This run uses the ASAP7 PDK with modified .lib files. The gates' delay, capacitance and power values were changed, so the results differ from those of the original ASAP7. The other PDK files (.lef, .gds, wire RC) are unchanged.

### src/rtl/ultrasonic_pkg.sv
// ultrasonic_pkg: shared state encoding and constants for the ultrasonic scan scheduler
package ultrasonic_pkg;
  typedef enum logic [2:0] {
    IDLE,
    TRIG,
    WAIT_RISE,
    WAIT_FALL,
    CALC,
    REPORT,
    REPORT_TO,
    GAP
  } state_t;
  localparam int US_PER_CM = 58;
  localparam logic [15:0] DIST_TIMEOUT_CODE = 16'hFFFF;
endpackage

### src/rtl/ultrasonic_scan_scheduler_usec_tick.sv
// usec_tick: free-running prescaler producing a one-clock tick every microsecond
module usec_tick #(
  parameter int CLK_HZ = 100_000_000
) (
  input  logic clk,
  input  logic reset_p,
  output logic tick
);
  localparam int DIV = (CLK_HZ >= 2_000_000) ? CLK_HZ / 1_000_000 : 1;
  localparam int W = (DIV > 1) ? $clog2(DIV) : 1;
  logic [W-1:0] cnt;
  // count 0..DIV-1, wrapping on the tick
  always_ff @(posedge clk) cnt <= (reset_p || tick) ? '0 : cnt + 1'b1;
  assign tick = cnt == W'(DIV - 1);
endmodule

### src/rtl/ultrasonic_scan_scheduler.sv
// ultrasonic_scan_scheduler: round-robin HC-SR04 scheduler sharing one timing/divide datapath; define ULTRASONIC_SCAN_AVG_EN for per-channel two-sample averaging
module ultrasonic_scan_scheduler
  import ultrasonic_pkg::*;
#(
  parameter int N_SENSORS  = 4,
  parameter int CLK_HZ     = 100_000_000,
  parameter int TRIG_US    = 10,
  parameter int TIMEOUT_US = 23_201,
  parameter int GAP_US     = 60_000,
  localparam int CW = (N_SENSORS > 1) ? $clog2(N_SENSORS) : 1
) (
  input  logic                 clk,
  input  logic                 reset_p,
  input  logic                 enable,
  input  logic [N_SENSORS-1:0] channel_mask,
  input  logic [N_SENSORS-1:0] echo,
  output logic [N_SENSORS-1:0] trigger,
  output logic                 busy,
  output logic [CW-1:0]        cur_ch,
  output logic                 dist_valid,
  output logic [CW-1:0]        dist_ch,
  output logic [15:0]          dist_cm,
  output logic                 dist_timeout
);
  localparam int TW = $clog2(TRIG_US + 1);
  localparam int UW = $clog2(TIMEOUT_US + 1);
  localparam int GW = $clog2(GAP_US + 1);
  state_t state;
  logic tick;
  logic [N_SENSORS-1:0] s1, s2, s3;
  logic rise, fall, timed_out, found;
  logic [CW-1:0] next_ch, idx;
  logic [TW-1:0] tcnt;
  logic [UW-1:0] us_cnt;
  logic [GW-1:0] gcnt;
  logic [15:0] width, rem, q, res_cm;
`ifdef ULTRASONIC_SCAN_AVG_EN
  logic [15:0] hist [N_SENSORS];
  logic [N_SENSORS-1:0] hist_ok;
  logic [15:0] avg_q;
  logic avg_step;
  assign res_cm = avg_q;
`else
  assign res_cm = q;
`endif
  usec_tick #(.CLK_HZ(CLK_HZ)) u_tick (
    .clk(clk),
    .reset_p(reset_p),
    .tick(tick)
  );
  // two-flop synchronizer plus one history stage for edge detection
  always_ff @(posedge clk) begin
    if (reset_p) begin
      s1 <= '0;
      s2 <= '0;
      s3 <= '0;
    end else begin
      s1 <= echo;
      s2 <= s1;
      s3 <= s2;
    end
  end
  assign rise = s2[cur_ch] & ~s3[cur_ch];
  assign fall = ~s2[cur_ch] & s3[cur_ch];
  assign timed_out = us_cnt >= UW'(TIMEOUT_US);
  // next masked channel strictly after cur_ch, wrapping; cur_ch itself is the last candidate
  always_comb begin
    next_ch = cur_ch;
    found = 1'b0;
    idx = '0;
    for (int i = 1; i <= N_SENSORS; i++) begin
      idx = CW'((int'(cur_ch) + i) % N_SENSORS);
      if (!found && channel_mask[idx]) begin
        next_ch = idx;
        found = 1'b1;
      end
    end
  end
  // scan FSM: trigger, echo timing, divide by 58, report, quiet gap
  always_ff @(posedge clk) begin
    if (reset_p) begin
      state <= IDLE;
      cur_ch <= CW'(N_SENSORS - 1);
      trigger <= '0;
      busy <= 1'b0;
      dist_valid <= 1'b0;
      dist_ch <= '0;
      dist_cm <= '0;
      dist_timeout <= 1'b0;
      tcnt <= '0;
      us_cnt <= '0;
      gcnt <= '0;
      width <= '0;
      rem <= '0;
      q <= '0;
`ifdef ULTRASONIC_SCAN_AVG_EN
      hist <= '{default: '0};
      hist_ok <= '0;
      avg_q <= '0;
      avg_step <= 1'b0;
`endif
    end else if (!enable) begin
      state <= IDLE;
      trigger <= '0;
      busy <= 1'b0;
      dist_valid <= 1'b0;
    end else begin
      dist_valid <= 1'b0;
      case (state)
        IDLE: if (|channel_mask) begin
          cur_ch <= next_ch;
          trigger <= N_SENSORS'(1) << next_ch;
          busy <= 1'b1;
          tcnt <= '0;
          state <= TRIG;
        end
        TRIG: if (tick) begin
          tcnt <= tcnt + 1'b1;
          if (tcnt == TW'(TRIG_US - 1)) begin
            trigger <= '0;
            us_cnt <= '0;
            state <= WAIT_RISE;
          end
        end
        WAIT_RISE: begin
          if (tick && !timed_out) us_cnt <= us_cnt + 1'b1;
          if (rise) begin
            width <= '0;
            state <= WAIT_FALL;
          end else if (timed_out) state <= REPORT_TO;
        end
        WAIT_FALL: begin
          if (tick && !timed_out) us_cnt <= us_cnt + 1'b1;
          if (tick && width != '1) width <= width + 1'b1;
          if (fall) begin
            rem <= (tick && width != '1) ? width + 1'b1 : width;
            q <= '0;
`ifdef ULTRASONIC_SCAN_AVG_EN
            avg_step <= 1'b0;
`endif
            state <= CALC;
          end else if (timed_out) state <= REPORT_TO;
        end
        CALC: if (rem >= 16'(US_PER_CM)) begin
          rem <= rem - 16'(US_PER_CM);
          q <= q + 1'b1;
        end
`ifdef ULTRASONIC_SCAN_AVG_EN
        else if (!avg_step) begin
          avg_q <= hist_ok[cur_ch] ? 16'((17'(q) + 17'(hist[cur_ch])) >> 1) : q;
          hist[cur_ch] <= q;
          hist_ok[cur_ch] <= 1'b1;
          avg_step <= 1'b1;
        end
`endif
        else state <= REPORT;
        REPORT: begin
          dist_valid <= 1'b1;
          dist_ch <= cur_ch;
          dist_cm <= res_cm;
          dist_timeout <= 1'b0;
          gcnt <= '0;
          state <= GAP;
        end
        REPORT_TO: begin
          dist_valid <= 1'b1;
          dist_ch <= cur_ch;
          dist_cm <= DIST_TIMEOUT_CODE;
          dist_timeout <= 1'b1;
          gcnt <= '0;
`ifdef ULTRASONIC_SCAN_AVG_EN
          hist_ok[cur_ch] <= 1'b0;
`endif
          state <= GAP;
        end
        GAP: if (tick) begin
          gcnt <= gcnt + 1'b1;
          if (gcnt == GW'(GAP_US - 1)) begin
            busy <= 1'b0;
            state <= IDLE;
          end
        end
        default: state <= IDLE;
      endcase
    end
  end
endmodule

### config.mk
export PLATFORM = asap7
export DESIGN_NAME = ultrasonic_scan_scheduler
export DESIGN_NICKNAME = d
export VERILOG_FILES = /design/src/rtl/ultrasonic_pkg.sv /design/src/rtl/ultrasonic_scan_scheduler_usec_tick.sv /design/src/rtl/ultrasonic_scan_scheduler.sv
export SDC_FILE = /design/constraint.sdc
export NUM_CORES = 1
export LEC_CHECK = 0
export BC_NLDM_LIB_FILES = /design/modified/asap7sc7p5t_AO_RVT_FF_nldm_211120.lib /design/modified/asap7sc7p5t_INVBUF_RVT_FF_nldm_220122.lib /design/modified/asap7sc7p5t_OA_RVT_FF_nldm_211120.lib /design/modified/asap7sc7p5t_SIMPLE_RVT_FF_nldm_211120.lib /design/modified/asap7sc7p5t_SEQ_RVT_FF_nldm_220123.lib
export BUFFER_PORTS_ARGS = -buffer_cell BUFx2_ASAP7_75t_R
export CORE_MARGIN = 1.2
export CORE_UTILIZATION = 40
export CORNER = BC
export CTS_BUF_LIST = BUFx16f_ASAP7_75t_R
export DETAILED_ROUTE_END_ITERATION = 6
export HOLD_SLACK_MARGIN = 15.0
export PLACE_DENSITY = 0.56
export SETUP_SLACK_MARGIN = 10.0
export SKIP_CTS_REPAIR_TIMING = 1
export SYNTH_ARGS = -nofsm -noshare
export SYNTH_HDL_FRONTEND = slang
export SYNTH_SLANG_ARGS = --single-unit
export TNS_END_PERCENT = 10
### constraint.sdc
# times in ps, capacitances in fF
create_clock -name clk -period 500 [get_ports clk]
set_clock_uncertainty 10 [all_clocks]
set_input_delay 100 -clock clk [delete_from_list [all_inputs] [get_ports clk]]
set_output_delay 100 -clock clk [all_outputs]
set_load 1 [all_outputs]
### asap7_excerpts/config.mk
# Some lines of asap7/config.mk
# The design's config.mk overrides what is set with ?=.
export DONT_USE_CELLS          = *x1p*_ASAP7* *xp*_ASAP7*
export DONT_USE_CELLS          += SDF* ICG*
export PLACE_DENSITY ?= 0.60
export MIN_ROUTING_LAYER       ?= M2
export MIN_CLK_ROUTING_LAYER   ?= M4
export MAX_ROUTING_LAYER       ?= M7
### asap7_excerpts/tech.lef
# Some lines of asap7/lef/asap7_tech_1x_201209.lef
LAYER M1
  TYPE ROUTING ;
  DIRECTION VERTICAL ;
  PITCH 0.036 ;
  WIDTH 0.018 ;
END M1
LAYER M2
  TYPE ROUTING ;
  DIRECTION HORIZONTAL ;
  WIDTH 0.018 ;
  PITCH 0.045 0.036 ;
END M2
LAYER M3
  TYPE ROUTING ;
  DIRECTION VERTICAL ;
  PITCH 0.036 ;
  WIDTH 0.018 ;
END M3
LAYER M4
  TYPE ROUTING ;
  DIRECTION HORIZONTAL ;
  PITCH 0.048 ;
  WIDTH 0.024 ;
END M4
LAYER M5
  TYPE ROUTING ;
  DIRECTION VERTICAL ;
  PITCH 0.048 ;
  WIDTH 0.024 ;
END M5
LAYER M6
  TYPE ROUTING ;
  DIRECTION HORIZONTAL ;
  PITCH 0.064 ;
  WIDTH 0.032 ;
END M6
LAYER M7
  TYPE ROUTING ;
  DIRECTION VERTICAL ;
  PITCH 0.064 ;
  WIDTH 0.032 ;
  TYPE ROUTING ;
  DIRECTION VERTICAL ;
END M7
# Some lines of asap7/lef/asap7sc7p5t_28_R_1x_220121a.lef
SITE asap7sc7p5t
  CLASS CORE ;
  SIZE 0.054 BY 0.270 ;
END asap7sc7p5t
### asap7_excerpts/setRC.tcl
# Some lines of asap7/setRC.tcl
# kohm/um and fF/um, for estimates until the routed wires are extracted.
set_layer_rc -layer M2 -resistance 4.62311E-02 -capacitance 1.84542E-01
set_layer_rc -layer M3 -resistance 3.63251E-02 -capacitance 1.53955E-01
set_layer_rc -layer M4 -resistance 2.03083E-02 -capacitance 1.89434E-01
set_layer_rc -layer M5 -resistance 1.93005E-02 -capacitance 1.71593E-01
set_layer_rc -layer M6 -resistance 1.18619E-02 -capacitance 1.76146E-01
set_layer_rc -layer M7 -resistance 1.25311E-02 -capacitance 1.47030E-01
set_wire_rc -signal -resistance 3.23151E-02 -capacitance 1.73323E-01
set_wire_rc -clock -resistance 5.13971E-02 -capacitance 1.44549E-01
### asap7_excerpts/modified/cells.lib
/* modified .lib: these are not the original PDK's values */
/* Excerpt of the modified library that the flow read. Cells: for some kinds of gate, the type with
   the most instances after synthesis. It also covers part of the worst setup path after layout.
   Delay tables are given for some arcs of that path, cut to the rows and columns near its slews and
   loads. Where several tables fit an arc's edges, the slowest sets its delay; tables that set no
   delay on this path are left out. The other tables are samples, cut to their first index points.
   Units and nominal conditions, the same in each file, are given once. Everything else is left out.
   */
/* /design/modified/asap7sc7p5t_AO_RVT_FF_nldm_211120.lib (modified) */
library (asap7sc7p5t_AO_RVT_FF_nldm_211120) {
  delay_model : table_lookup;
  capacitive_load_unit (1,ff);
  leakage_power_unit : "1pW";
  time_unit : "1ps";
  voltage_unit : "1V";
  input_threshold_pct_fall : 50;
  input_threshold_pct_rise : 50;
  nom_voltage : 0.77;
  output_threshold_pct_fall : 50;
  output_threshold_pct_rise : 50;
  slew_lower_threshold_pct_fall : 10;
  slew_lower_threshold_pct_rise : 10;
  slew_upper_threshold_pct_fall : 90;
  slew_upper_threshold_pct_rise : 90;
  lu_table_template (delay_template_7x7_x1) {
    variable_1 : input_net_transition;
    variable_2 : total_output_net_capacitance;
  }
  cell (AO21x1_ASAP7_75t_R) {
    area : 0.08748;
    leakage_power () {
      value : 131.224;
    }
    pin (Y) {
      direction : output;
      function : "(A1 * A2) + (B)";
    }
    pin (A1) {
      direction : input;
      capacitance : 0.731609;
    }
    pin (A2) {
      direction : input;
      capacitance : 0.748324;
    }
    pin (B) {
      direction : input;
      capacitance : 0.748666;
    }
  }
  cell (AOI211x1_ASAP7_75t_R) {
    area : 0.17496;
    pin (Y) {
      direction : output;
      function : "(!A1 * !B * !C) + (!A2 * !B * !C)";
      timing () {
        related_pin : "A1";
        timing_sense : negative_unate;
        timing_type : combinational;
        cell_fall (delay_template_7x7_x1) {
          index_1 ("5, 10, 20");
          index_2 ("2.88, 5.76");
          values ( \
            "26.6983, 42.1569", \
            "27.9965, 43.3819", \
            "30.5634, 46.0628" \
          );
        }
      }
    }
    pin (A1) {
      direction : input;
      capacitance : 1.08061;
    }
    pin (A2) {
      direction : input;
      capacitance : 1.17646;
    }
    pin (B) {
      direction : input;
      capacitance : 1.15059;
    }
    pin (C) {
      direction : input;
      capacitance : 1.25042;
    }
  }
}
/* /design/modified/asap7sc7p5t_INVBUF_RVT_FF_nldm_220122.lib (modified) */
library (asap7sc7p5t_INVBUF_RVT_FF_nldm_211120) {
  lu_table_template (delay_template_7x7_x1) {
    variable_1 : input_net_transition;
    variable_2 : total_output_net_capacitance;
  }
  cell (BUFx2_ASAP7_75t_R) {
    area : 0.0729;
    leakage_power () {
      value : 116.551;
    }
    pin (Y) {
      direction : output;
      function : "A";
      timing () {
        related_pin : "A";
        timing_sense : positive_unate;
        timing_type : combinational;
        cell_rise (delay_template_7x7_x1) {
          index_1 ("5, 10");
          index_2 ("1.44, 2.88, 5.76");
          values ( \
            "15.9129, 18.7808, 23.8662", \
            "17.825, 20.6856, 25.774" \
          );
        }
      }
    }
    pin (A) {
      direction : input;
      capacitance : 0.738614;
    }
  }
  cell (INVx1_ASAP7_75t_R) {
    area : 0.04374;
    leakage_power () {
      value : 37.5086;
    }
    pin (Y) {
      direction : output;
      function : "!A";
    }
    pin (A) {
      direction : input;
      capacitance : 0.594833;
    }
  }
  cell (INVx2_ASAP7_75t_R) {
    area : 0.05832;
    pin (Y) {
      direction : output;
      function : "!A";
      timing () {
        related_pin : "A";
        timing_sense : negative_unate;
        timing_type : combinational;
        cell_rise (delay_template_7x7_x1) {
          index_1 ("80, 160, 320");
          index_2 ("2.88, 5.76, 11.52");
          values ( \
            "27.625, 38.9533, 55.9748", \
            "37.5373, 52.8632, 75.8765", \
            "52.3429, 72.1653, 103.111" \
          );
        }
      }
    }
    pin (A) {
      direction : input;
      capacitance : 1.14879;
    }
  }
}
/* /design/modified/asap7sc7p5t_OA_RVT_FF_nldm_211120.lib (modified) */
library (asap7sc7p5t_OA_RVT_FF_nldm_211120) {
  lu_table_template (delay_template_7x7_x1) {
    variable_1 : input_net_transition;
    variable_2 : total_output_net_capacitance;
  }
  power_lut_template (power_template_7x7_x1) {
    variable_1 : input_transition_time;
    variable_2 : total_output_net_capacitance;
  }
  cell (OA211x2_ASAP7_75t_R) {
    area : 0.11664;
    leakage_power () {
      value : 138.436;
    }
    pin (Y) {
      direction : output;
      function : "(A1 * B * C) + (A2 * B * C)";
      timing () {
        related_pin : "B";
        timing_sense : positive_unate;
        timing_type : combinational;
        when : "(A1 * A2 * C)";
        cell_fall (delay_template_7x7_x1) {
          index_1 ("80, 160");
          index_2 ("1.44, 2.88, 5.76");
          values ( \
            "69.6168, 74.0029, 80.8725", \
            "93.3495, 98.2351, 105.687" \
          );
        }
      }
      internal_power () {
        related_pin : "C";
        when : "(!A1 * A2 * B)";
        rise_power (power_template_7x7_x1) {
          index_1 ("5, 10, 20");
          index_2 ("1.44, 2.88");
          values ( \
            "0.237034, 0.24323", \
            "0.234835, 0.240822", \
            "0.232107, 0.237165" \
          );
        }
      }
    }
    pin (A1) {
      direction : input;
      capacitance : 0.627753;
    }
    pin (A2) {
      direction : input;
      capacitance : 0.661686;
    }
    pin (B) {
      direction : input;
      capacitance : 0.50694;
    }
    pin (C) {
      direction : input;
      capacitance : 0.518823;
    }
  }
}
/* /design/modified/asap7sc7p5t_SIMPLE_RVT_FF_nldm_211120.lib (modified) */
library (asap7sc7p5t_SIMPLE_RVT_FF_nldm_250407) {
  lu_table_template (delay_template_7x7) {
    variable_1 : input_net_transition;
    variable_2 : total_output_net_capacitance;
  }
  power_lut_template (power_template_7x7) {
    variable_1 : input_transition_time;
    variable_2 : total_output_net_capacitance;
  }
  cell (AND3x1_ASAP7_75t_R) {
    area : 0.08748;
    cell_leakage_power : 86.4063;
    leakage_power () {
      value : 86.4063;
    }
    pin (Y) {
      direction : output;
      function : "(A * B * C)";
      timing () {
        related_pin : "A";
        timing_sense : positive_unate;
        timing_type : combinational;
        cell_rise (delay_template_7x7) {
          index_1 ("5, 10, 20");
          index_2 ("0.72, 1.44, 2.88");
          values ( \
            "18.9206, 21.9957, 27.2466", \
            "20.429, 23.487, 28.7297", \
            "23.419, 26.493, 31.7523" \
          );
        }
      }
    }
    pin (A) {
      direction : input;
      capacitance : 0.594523;
    }
    pin (B) {
      direction : input;
      capacitance : 0.557327;
    }
    pin (C) {
      direction : input;
      capacitance : 0.587329;
    }
  }
  cell (NAND2x1_ASAP7_75t_R) {
    area : 0.08748;
    cell_leakage_power : 94.1994;
    leakage_power () {
      value : 94.1994;
    }
    pin (Y) {
      direction : output;
      function : "(!A) + (!B)";
      timing () {
        related_pin : "A";
        timing_sense : negative_unate;
        timing_type : combinational;
        cell_rise (delay_template_7x7) {
          index_1 ("5, 10, 20");
          index_2 ("0.72, 1.44");
          values ( \
            "6.82435, 8.58634", \
            "8.2667, 10.0392", \
            "10.819, 12.928" \
          );
        }
      }
    }
    pin (A) {
      direction : input;
      capacitance : 1.10056;
    }
    pin (B) {
      direction : input;
      capacitance : 1.10216;
    }
  }
  cell (NOR2x1_ASAP7_75t_R) {
    area : 0.08748;
    cell_leakage_power : 62.3871;
    leakage_power () {
      value : 62.3871;
    }
    pin (Y) {
      direction : output;
      function : "(!A * !B)";
      timing () {
        related_pin : "A";
        timing_sense : negative_unate;
        timing_type : combinational;
        cell_rise (delay_template_7x7) {
          index_1 ("5, 10, 20");
          index_2 ("0.72, 1.44, 2.88");
          values ( \
            "7.07036, 9.03887, 12.889", \
            "8.34035, 10.3717, 14.2411", \
            "9.97651, 12.3984, 16.6979" \
          );
        }
      }
    }
    pin (A) {
      direction : input;
      capacitance : 0.91513;
    }
    pin (B) {
      direction : input;
      capacitance : 0.92752;
    }
  }
  cell (OR3x1_ASAP7_75t_R) {
    area : 0.08748;
    cell_leakage_power : 107.754;
    leakage_power () {
      value : 107.754;
    }
    pin (Y) {
      direction : output;
      function : "(A) + (B) + (C)";
      timing () {
        related_pin : "A";
        timing_sense : positive_unate;
        timing_type : combinational;
        cell_rise (delay_template_7x7) {
          index_1 ("5, 10");
          index_2 ("0.72, 1.44");
          values ( \
            "8.88712, 10.7388", \
            "10.1391, 11.9931" \
          );
        }
      }
      internal_power () {
        related_pin : "C";
        rise_power (power_template_7x7) {
          index_1 ("5, 10, 20");
          index_2 ("0.72, 1.44");
          values ( \
            "0.513919, 0.530737", \
            "0.501125, 0.514498", \
            "0.489124, 0.501083" \
          );
        }
      }
    }
    pin (A) {
      direction : input;
      capacitance : 0.660232;
    }
    pin (B) {
      direction : input;
      capacitance : 0.619319;
    }
    pin (C) {
      direction : input;
      capacitance : 0.652731;
    }
  }
  cell (XNOR2x2_ASAP7_75t_R) {
    area : 0.16038;
    cell_leakage_power : 205.305;
    leakage_power () {
      value : 205.305;
    }
    pin (Y) {
      direction : output;
      function : "(A * B) + (!A * !B)";
      timing () {
        related_pin : "A";
        timing_sense : non_unate;
        timing_type : combinational;
        cell_rise (delay_template_7x7) {
          index_1 ("5, 10, 20");
          index_2 ("1.44, 2.88");
          values ( \
            "18.4544, 20.4724", \
            "19.4827, 21.5055", \
            "21.2825, 23.3027" \
          );
        }
      }
    }
    pin (A) {
      direction : input;
      capacitance : 1.37444;
    }
    pin (B) {
      direction : input;
      capacitance : 1.28821;
    }
  }
}
/* /design/modified/asap7sc7p5t_SEQ_RVT_FF_nldm_220123.lib (modified) */
library (asap7sc7p5t_SEQ_RVT_FF_nldm_220123) {
  lu_table_template (delay_template_7x7) {
    variable_1 : input_net_transition;
    variable_2 : total_output_net_capacitance;
  }
  power_lut_template (passive_power_template_7x1) {
    variable_1 : input_transition_time;
  }
  cell (DFFHQNx1_ASAP7_75t_R) {
    area : 0.2916;
    leakage_power () {
      value : 156.726;
    }
    pin (QN) {
      direction : output;
      function : "IQN";
      timing () {
        related_pin : "CLK";
        timing_sense : non_unate;
        timing_type : rising_edge;
        cell_fall (delay_template_7x7) {
          index_1 ("5, 10, 20");
          index_2 ("11.52, 23.04");
          values ( \
            "83.46, 118.349", \
            "85.3976, 120.308", \
            "88.9088, 123.782" \
          );
        }
      }
    }
    pin (CLK) {
      direction : input;
      capacitance : 0.495909;
      internal_power () {
        when : "(!D * !QN)";
        fall_power (passive_power_template_7x1) {
          index_1 ("5, 10");
          values ( \
            "0.722639, 0.716806" \
          );
        }
      }
    }
    pin (D) {
      direction : input;
      capacitance : 0.590282;
    }
    ff (IQN,IQNN) {
      clocked_on : "CLK";
      next_state : "!D";
    }
  }
}
(results with the modified .lib)
# After elaboration in Yosys (flattened, before gate mapping)
# Cells that the tools add are included.
totals:
  reg_bits: 132
  out_inout_bits: 27
  inputBits: 11
  wordCells: 154
op_classes:
  n_mux: 58
  n_bitwise: 5
  magnitude_cmp: 7
  eq_ne: 21
  n_shift: 1
  n_addsub: 11
  reduce_logical: 33
ops:
  columns: ["op", "count"]
  rows:
  - ["16-bit case mux with 2 select lines", 5]
  - ["16-bit two-way mux", 7]
  - ["16-bit by 1-bit adder with 16-bit output, second input constant", 3]
  - ["15-bit two-way mux", 3]
  - ["15-bit case mux with 2 select lines", 1]
  - ["3-bit two-way mux", 9]
  - ["3-bit case mux with 7 select lines", 1]
  - ["4-bit two-way mux", 5]
  - ["2-bit != test, second input constant", 9]
  - ["16-bit equality test, second input constant", 1]
  - ["16-bit by 6-bit greater-or-equal comparator with 1-bit output, second input constant", 1]
  - ["16-bit != test, second input constant", 1]
  - ["4-bit case mux with 2 select lines", 2]
  - ["4-bit AND reduction", 4]
  - ["16-bit by 6-bit subtractor with 16-bit output, second input constant", 1]
  - ["15-bit by 1-bit adder with 15-bit output, second input constant", 1]
  - ["15-bit greater-or-equal comparator, second input constant", 1]
  - ["2-bit by 3-bit < comparator with 1-bit output, second input constant", 5]
  - ["2-bit nonzero test", 7]
  - ["1-bit two-way mux", 13]
  - ["1-bit binary-select mux with 2-bit select", 6]
  - ["3-bit equality test, second input constant", 4]
  - ["3-bit AND reduction", 3]
  - ["2-bit two-way mux", 4]
  - ["22 further kinds", 39]

# Logic depth before layout (Yosys ltp)
depth:
  word_depth: 16
  ltp_mapped: 9
  mapped_depth_nobuf: 6

# Modules after synthesis
# From an unflattened synthesis, not the netlist that was laid out.
unflattened:
  hier_cells: 851
  hier_area_um2: 109.058
modules_own_cells:
  columns: ["mod", "cells_each", "instances", "area_per_inst_um2"]
  rows:
  - ["ultrasonic_scan_scheduler", 820, 1, 104.597]
  - ["usec_tick", 31, 1, 4.461]

# Least setup slack after synthesis
# OpenSTA, ideal clock, no wires.
synth_path:
  path_kind: "register to register"
  startpoint: "reg us_cnt[10]"
  endpoint: "reg us_cnt[13]"
  synth_period_minus_slack_ps: 331.2
  stages_incl_launch_ff: 8
  arrival_ps: 301.8
  setup_time_ps: 19.3
  path_slack_ps: 168.8
  path_cell_list: "DFFHQNx1 OA211x2 OR3x1 OA211x2 OA21x2 BUFx3 NAND2x1 OA211x2"
synth_via:
  elab_chain_cells: 5
  word_cells_on_any_way: 8
synth_lines:
  columns: ["item", "line", "source"]
  rows:
  - ["start: declaration", "ultrasonic_scan_scheduler.sv:34", "logic [UW-1:0] us_cnt;"]
  - ["start signal: assignment", "ultrasonic_scan_scheduler.sv:126", "if (tick && !timed_out) us_cnt <= us_cnt + 1'b1;"]
  - ["start signal: assignment", "ultrasonic_scan_scheduler.sv:133", "if (tick && !timed_out) us_cnt <= us_cnt + 1'b1;"]
  - ["15-bit greater-or-equal comparator", "ultrasonic_scan_scheduler.sv:65", "assign timed_out = us_cnt >= UW'(TIMEOUT_US);"]
  - ["1-bit zero test", "ultrasonic_scan_scheduler.sv:126, ultrasonic_scan_scheduler.sv:133", null]
  - ["1-bit logical AND", "ultrasonic_scan_scheduler.sv:126, ultrasonic_scan_scheduler.sv:133", null]
  - ["2-bit by 1-bit != test with 1-bit output (no line)", null, null]
  - ["5-bit AND reduction (no line)", null, null]
# Parallel ways exist; a longest one is shown, timed or not. The select of a mux whose other input is x is not followed.
# A chain may end at the register's enable or synchronous reset.

# Worst setup path in the final report
layout_path:
  startpoint: "reg cur_ch[1]"
  endpoint: "reg rem[10]"
layout_via:
  elab_chain_cells: 6
  word_cells_on_any_way: 8
layout_lines:
  columns: ["item", "line", "source"]
  rows:
  - ["start: declaration", "ultrasonic_scan_scheduler.sv:19", "output logic [CW-1:0] cur_ch,"]
  - ["start signal: assignment", "ultrasonic_scan_scheduler.sv:83", "cur_ch <= CW'(N_SENSORS - 1);"]
  - ["start signal: assignment", "ultrasonic_scan_scheduler.sv:111", "cur_ch <= next_ch;"]
  - ["1-bit binary-select mux with 2-bit select", "ultrasonic_scan_scheduler.sv:64", "assign fall = ~s2[cur_ch] & s3[cur_ch];"]
  - ["1-bit two-way mux (not written as such)", "ultrasonic_scan_scheduler.sv:64", null]
  - ["1-bit NOT", "ultrasonic_scan_scheduler.sv:64", null]
  - ["1-bit bitwise AND (*)", "ultrasonic_scan_scheduler.sv:64", null]
  - ["2-bit != test (no line) (*)", null, null]
  - ["4-bit AND reduction (no line) (*)", null, null]
  - ["end signal: assignment", "ultrasonic_scan_scheduler.sv:136", "rem <= (tick && width != '1) ? width + 1'b1 : width;"]
  - ["end signal: assignment", "ultrasonic_scan_scheduler.sv:145", "rem <= rem - 16'(US_PER_CM);"]
  - ["end: declaration", "ultrasonic_scan_scheduler.sv:36", "logic [15:0] width, rem, q, res_cm;"]
# Every way passes the cells marked *; elsewhere a longest branch is shown, timed or not. The select of a mux whose other input is x is not followed.

# Cells and area after synthesis, for the excerpt's cell types
synth_cells_by_type:
  columns: ["lib_cell", "count", "area_um2"]
  rows:
  - ["DFFHQNx1", 131, 38.200]
  - ["INVx1", 96, 4.199]
  - ["OR3x1", 56, 4.899]
  - ["AND3x1", 54, 4.724]
  - ["OA211x2", 47, 5.482]
  - ["NAND2x1", 43, 3.762]
  - ["BUFx2", 37, 2.697]
  - ["NOR2x1", 33, 2.887]
  - ["AO21x1", 32, 2.799]
  - ["XNOR2x2", 19, 3.047]
  - ["AOI211x1", 12, 2.100]
  - ["INVx2", 1, 0.058]
  - ["other types (37)", 293, 33.884]
  - ["total", 854, 108.738]

# Cell delays on the worst setup path of the routed design
# Loads are pin plus wire capacitance. Wire resistance can move a delay away from a plain table lookup.
layout_launch:
  path_kind: "register to register"
  launch_clk_at_ps: 67.4
layout_arcs:
  columns: ["lib_cell", "arc", "edge_in_out", "input_wire_delay_ps", "in_slew_ps", "output_load_fF", "cell_delay_ps", "out_arrival_ps"]
  rows:
  - ["DFFHQNx1", "CLK->QN", "rise->fall", 0.0, 12.0, 12.50, 87.9, 155.3]
  - ["INVx2", "A->Y", "fall->rise", 2.4, 94.2, 5.71, 40.8, 198.5]
  - ["AO211x2", "A1->Y", "rise->rise", 0.5, 51.8, 3.02, 46.7, 245.7]
  - ["AOI211x1", "A1->Y", "rise->fall", 0.4, 19.8, 4.22, 37.5, 283.6]
  - ["AO21x2", "A2->Y", "fall->fall", 0.7, 64.0, 21.16, 70.6, 354.8]
  - ["OA211x2", "B->Y", "fall->fall", 5.2, 83.6, 1.46, 70.7, 430.7]
  - ["OAI22x1", "B2->Y", "fall->rise", 0.1, 18.5, 0.65, 18.2, 449.0]
layout_path_end:
  arrival_ps: 449.1
  required_time_ps: 533.9
  path_slack_ps: 84.8

(results with the modified .lib)
==> parameters.txt <==
Parameter                              Value

Logic synthesis
  Cell area after synthesis    ~110 µm²
  Part of the Yosys area used for sequential elements    0.351
  Synth cell types    49
  Synthesized netlist cell count    roughly 850
  Top_reg_cell synth    DFFHQNx1_ASAP7_75t_R
  Post-synth top area cell    DFFHQNx1_ASAP7_75t_R
  Most common cell in the netlist    DFFHQNx1_ASAP7_75t_R
  Synthesized netlist net count    865
  Top cells by instance count after synthesis    131 x DFFHQNx1_ASAP7_75t_R, 96 x INVx1_ASAP7_75t_R, 56 x OR3x1_ASAP7_75t_R, 54 x AND3x1_ASAP7_75t_R, 47 x OA211x2_ASAP7_75t_R
  Number of warnings printed during yosys synthesis    1
  Post-synth ARST share    0
  Leading cell types by total area after synthesis    DFFHQNx1_ASAP7_75t_R 35%, OA211x2_ASAP7_75t_R 5.0%, OR3x1_ASAP7_75t_R 4.5%
  Seq cells post-synth    131
  Average cell area after synthesis    0.127 µm²
  Area fraction of the dominant cell type after synthesis    0.351

Timing
  Slew HR    0.389
  Final setup violation count    0
  Final worst-path cycle share    0.830
  Total negative slack for setup checks    0 ps
  Setup repair after global routing missed its margin    false
  Worst-Margin Slew    196 ps
  Final max-slew violation count    0
  Final Hold Vio Count    0
  Highest attainable clock frequency    2410 MHz
  Time the final worst path needs with I/O delays and setup    415 ps

Floorplanning
  Die Span Y    18.9 µm
  Area enclosed by the die boundary    357 µm²
  Core footprint    266 µm²
  Rows    60
  Number of ports placed on the die boundary    38
  Die extent in x    18.9 µm
  Initial cell density of the core    0.409

Clock tree
  Number of clock buffers inserted by TritonCTS    17
  TritonCTS sink count    131
  Clock root buffer    BUFx16f_ASAP7_75t_R
  Maximum level of the CTS H-tree    4
  Clock slew at the register clock pins of the worst setup and hold paths    between 10 and 15 ps
  Insertion delay to the later sink of the worst-skew pair    69 ps
  Clock tree from TritonCTS    built
  Clk buf depth    2

Min path
  Hold Crit Depth    1
  Terminating pin of the worst hold path    s2[3]
  Worst Hold Launch    s1[3]
  HP Class    reg -> reg

Critical path
  Launching element type of the critical path    flip-flop
  Start of the worst register-to-register path    cur_ch[1]
  Maximum fanout count along the critical path    25
  Capturing point of the worst reg2reg path    rem[10]
  Endpoint class of the critical path    flip-flop
  Data required time of the critical path    between 500 and 600 ps
  Setup Crit Path Kind    reg -> reg
  Slack of the worst reg-to-reg path    between 80 and 90 ps
  Data arrival time of the critical path    449 ps
  Reg2Reg Depth    6

Routing
  Total wire length    about 2.1 mm
  DRC violation count after routing    0
  Number of antenna-violating nets in the routed design    0
  Number of optimization iterations in the first detailed-route pass    4
  Total via count after detailed routing    7477
  Wire length per cell    2.10 µm
  Post-DR vias/cell    ~7.4
  Number of design-rule violations left by the first detailed-router iteration    104

Finish
  Fill count    1292
  Post-layout nets    883
  Fraction of layout cells with a size suffix above 1    0.325
  Number of inserted diodes    0
  Relative area change from synthesis to final layout    9.80%

Power and ir drop
  Cell Pwr Density    ~9500 nW/µm²
  Worst ir drop on vdd    0.00564 V
  Pleak    98.7 nW
  Total Power Consumption    0.00113 W

Place
  Final weighted congestion in routability-driven placement    0.544
  Number of port buffers    37
  Estimated wirelength of the detail-placed design    1.45 mm

Status
  Result of the run    finished clean

Run
  Number of max-capacitance violations reported    0

GRT
  Overall Global Routing Usage    0.0713
  Wire length of the first global-routing pass    3.39 mm
  Maximum number of pins on one net before global-route repair    58
  Gr ovfl total    0
  Vias in the first global route    between 6000 and 7000
layer usage:
| metal | vias up | wire length (µm) | GRT usage | part of all wire |
|---|---|---|---|---|
| M6 | 0 | 0 | 0 | 0 |
| M1 | 3061 | - | - | - |
| M5 | 0 | 31 | 0.0154 | 0.015 |
| M7 | - | 0 | 0 | 0 |
| M4 | 35 | 109 | 0.0178 | 0.052 |
| M2 | 4128 | 944 | 0.173 | 0.45 |
| M3 | 253 | 1020 | 0.140 | 0.49 |
logic make-up after synthesis:
logic type,after synthesis,synth area share
AO/OA/AOI/OAI,204,0.230
XOR/XNOR,28,0.0413
buffers and inverters,145,0.0767
flip-flops,131,0.351
AND/OR/NAND/NOR,346,0.301
metrics by stage:
| stage | cells | cell area [µm²] | utilization | setup WS (ps) | hold WS (ps) |
|---|---|---|---|---|---|
| 5_1_grt | 1005 | 119 | 0.449 | 72.6 | 29.6 |
| 2_1_floorplan | 854 | 109 | - | 169 | 29.7 |
| 6_report | 1005 | 119 | 0.449 | 84.8 | 26.4 |
| 3_3_place_gp | 973 | 112 | 0.420 | 94.5 | 30.0 |
| 3_5_place_dp | 973 | 112 | 0.420 | 90.3 | 30.0 |
| 4_1_cts | 1005 | 119 | 0.449 | 93.6 | 27.3 |
where the power goes:
part / internal (W) / switching (W)
registers: 0.000396 / 0.00000576
logic: 0.0000274 / 0.0000342
clock network: 0.000450 / 0.000219
worst max-delay path by stage:
stage,start,to,slack [ps],cells past startpoint
6_report,cur_ch[1],rem[10],85,6
5_1_grt,cur_ch[1],rem[14],73,6
4_1_cts,cur_ch[1],rem[14],94,6
3_5_place_dp,cur_ch[1],rem[14],90,6
3_3_place_gp,cur_ch[1],rem[14],94,6
2_1_floorplan,us_cnt[10],us_cnt[13],169,7
final cells by class:
cell class	count	area (µm²)	area share
clock inverter	15	2.23	0.0187
timing repair buffer	44	3.31	0.0277
clock buffer	17	5.45	0.0457
multi-input combinational	578	62.2	0.521
tap	120	3.50	0.0293
inverter	100	4.51	0.0377
sequential	131	38.2	0.320
critical path, cell delays in order, from the launching register on:
cell,delay (ps)
DFFHQNx1_ASAP7_75t_R,88
INVx2_ASAP7_75t_R,41
AO211x2_ASAP7_75t_R,47
AOI211x1_ASAP7_75t_R,37
AO21x2_ASAP7_75t_R,71
OA211x2_ASAP7_75t_R,71
OAI22x1_ASAP7_75t_R,18
registers in the layout, summed over array words and instances (netlist names):
signal / flops
width: 16
dist_cm: 16
s2: 4
trigger: 4
dist_ch: 2
u_tick.cnt: 7
us_cnt: 15
dist_valid: 1
gcnt: 16
tcnt: 4
q: 16
cur_ch: 2
state: 3
rem: 15
busy: 1
dist_timeout: 1
s3: 4
s1: 4
cells in the final DEF (no fill, tap or decap), types with 4 or more instances in the layout:
cell,n
AND2x2_ASAP7_75t_R,46
AND3x1_ASAP7_75t_R,54
AND4x1_ASAP7_75t_R,8
AND5x1_ASAP7_75t_R,6
AO211x2_ASAP7_75t_R,4
AO21x1_ASAP7_75t_R,32
AO32x1_ASAP7_75t_R,4
AOI211x1_ASAP7_75t_R,12
AOI21x1_ASAP7_75t_R,18
AOI221x1_ASAP7_75t_R,5
BUFx16f_ASAP7_75t_R,17
BUFx2_ASAP7_75t_R,37
BUFx3_ASAP7_75t_R,7
CKINVDCx5p33_ASAP7_75t_R,4
DFFHQNx1_ASAP7_75t_R,131
INVx1_ASAP7_75t_R,96
INVx4_ASAP7_75t_R,7
NAND2x1_ASAP7_75t_R,43
NAND3x1_ASAP7_75t_R,4
NOR2x1_ASAP7_75t_R,33
NOR3x1_ASAP7_75t_R,5
OA211x2_ASAP7_75t_R,47
OA21x2_ASAP7_75t_R,32
OAI21x1_ASAP7_75t_R,26
OAI22x1_ASAP7_75t_R,13
OR2x2_ASAP7_75t_R,37
OR3x1_ASAP7_75t_R,56
OR4x1_ASAP7_75t_R,19
OR5x1_ASAP7_75t_R,29
XNOR2x2_ASAP7_75t_R,19
XOR2x2_ASAP7_75t_R,9
Note: power is estimated with default switching activity, not from simulation.
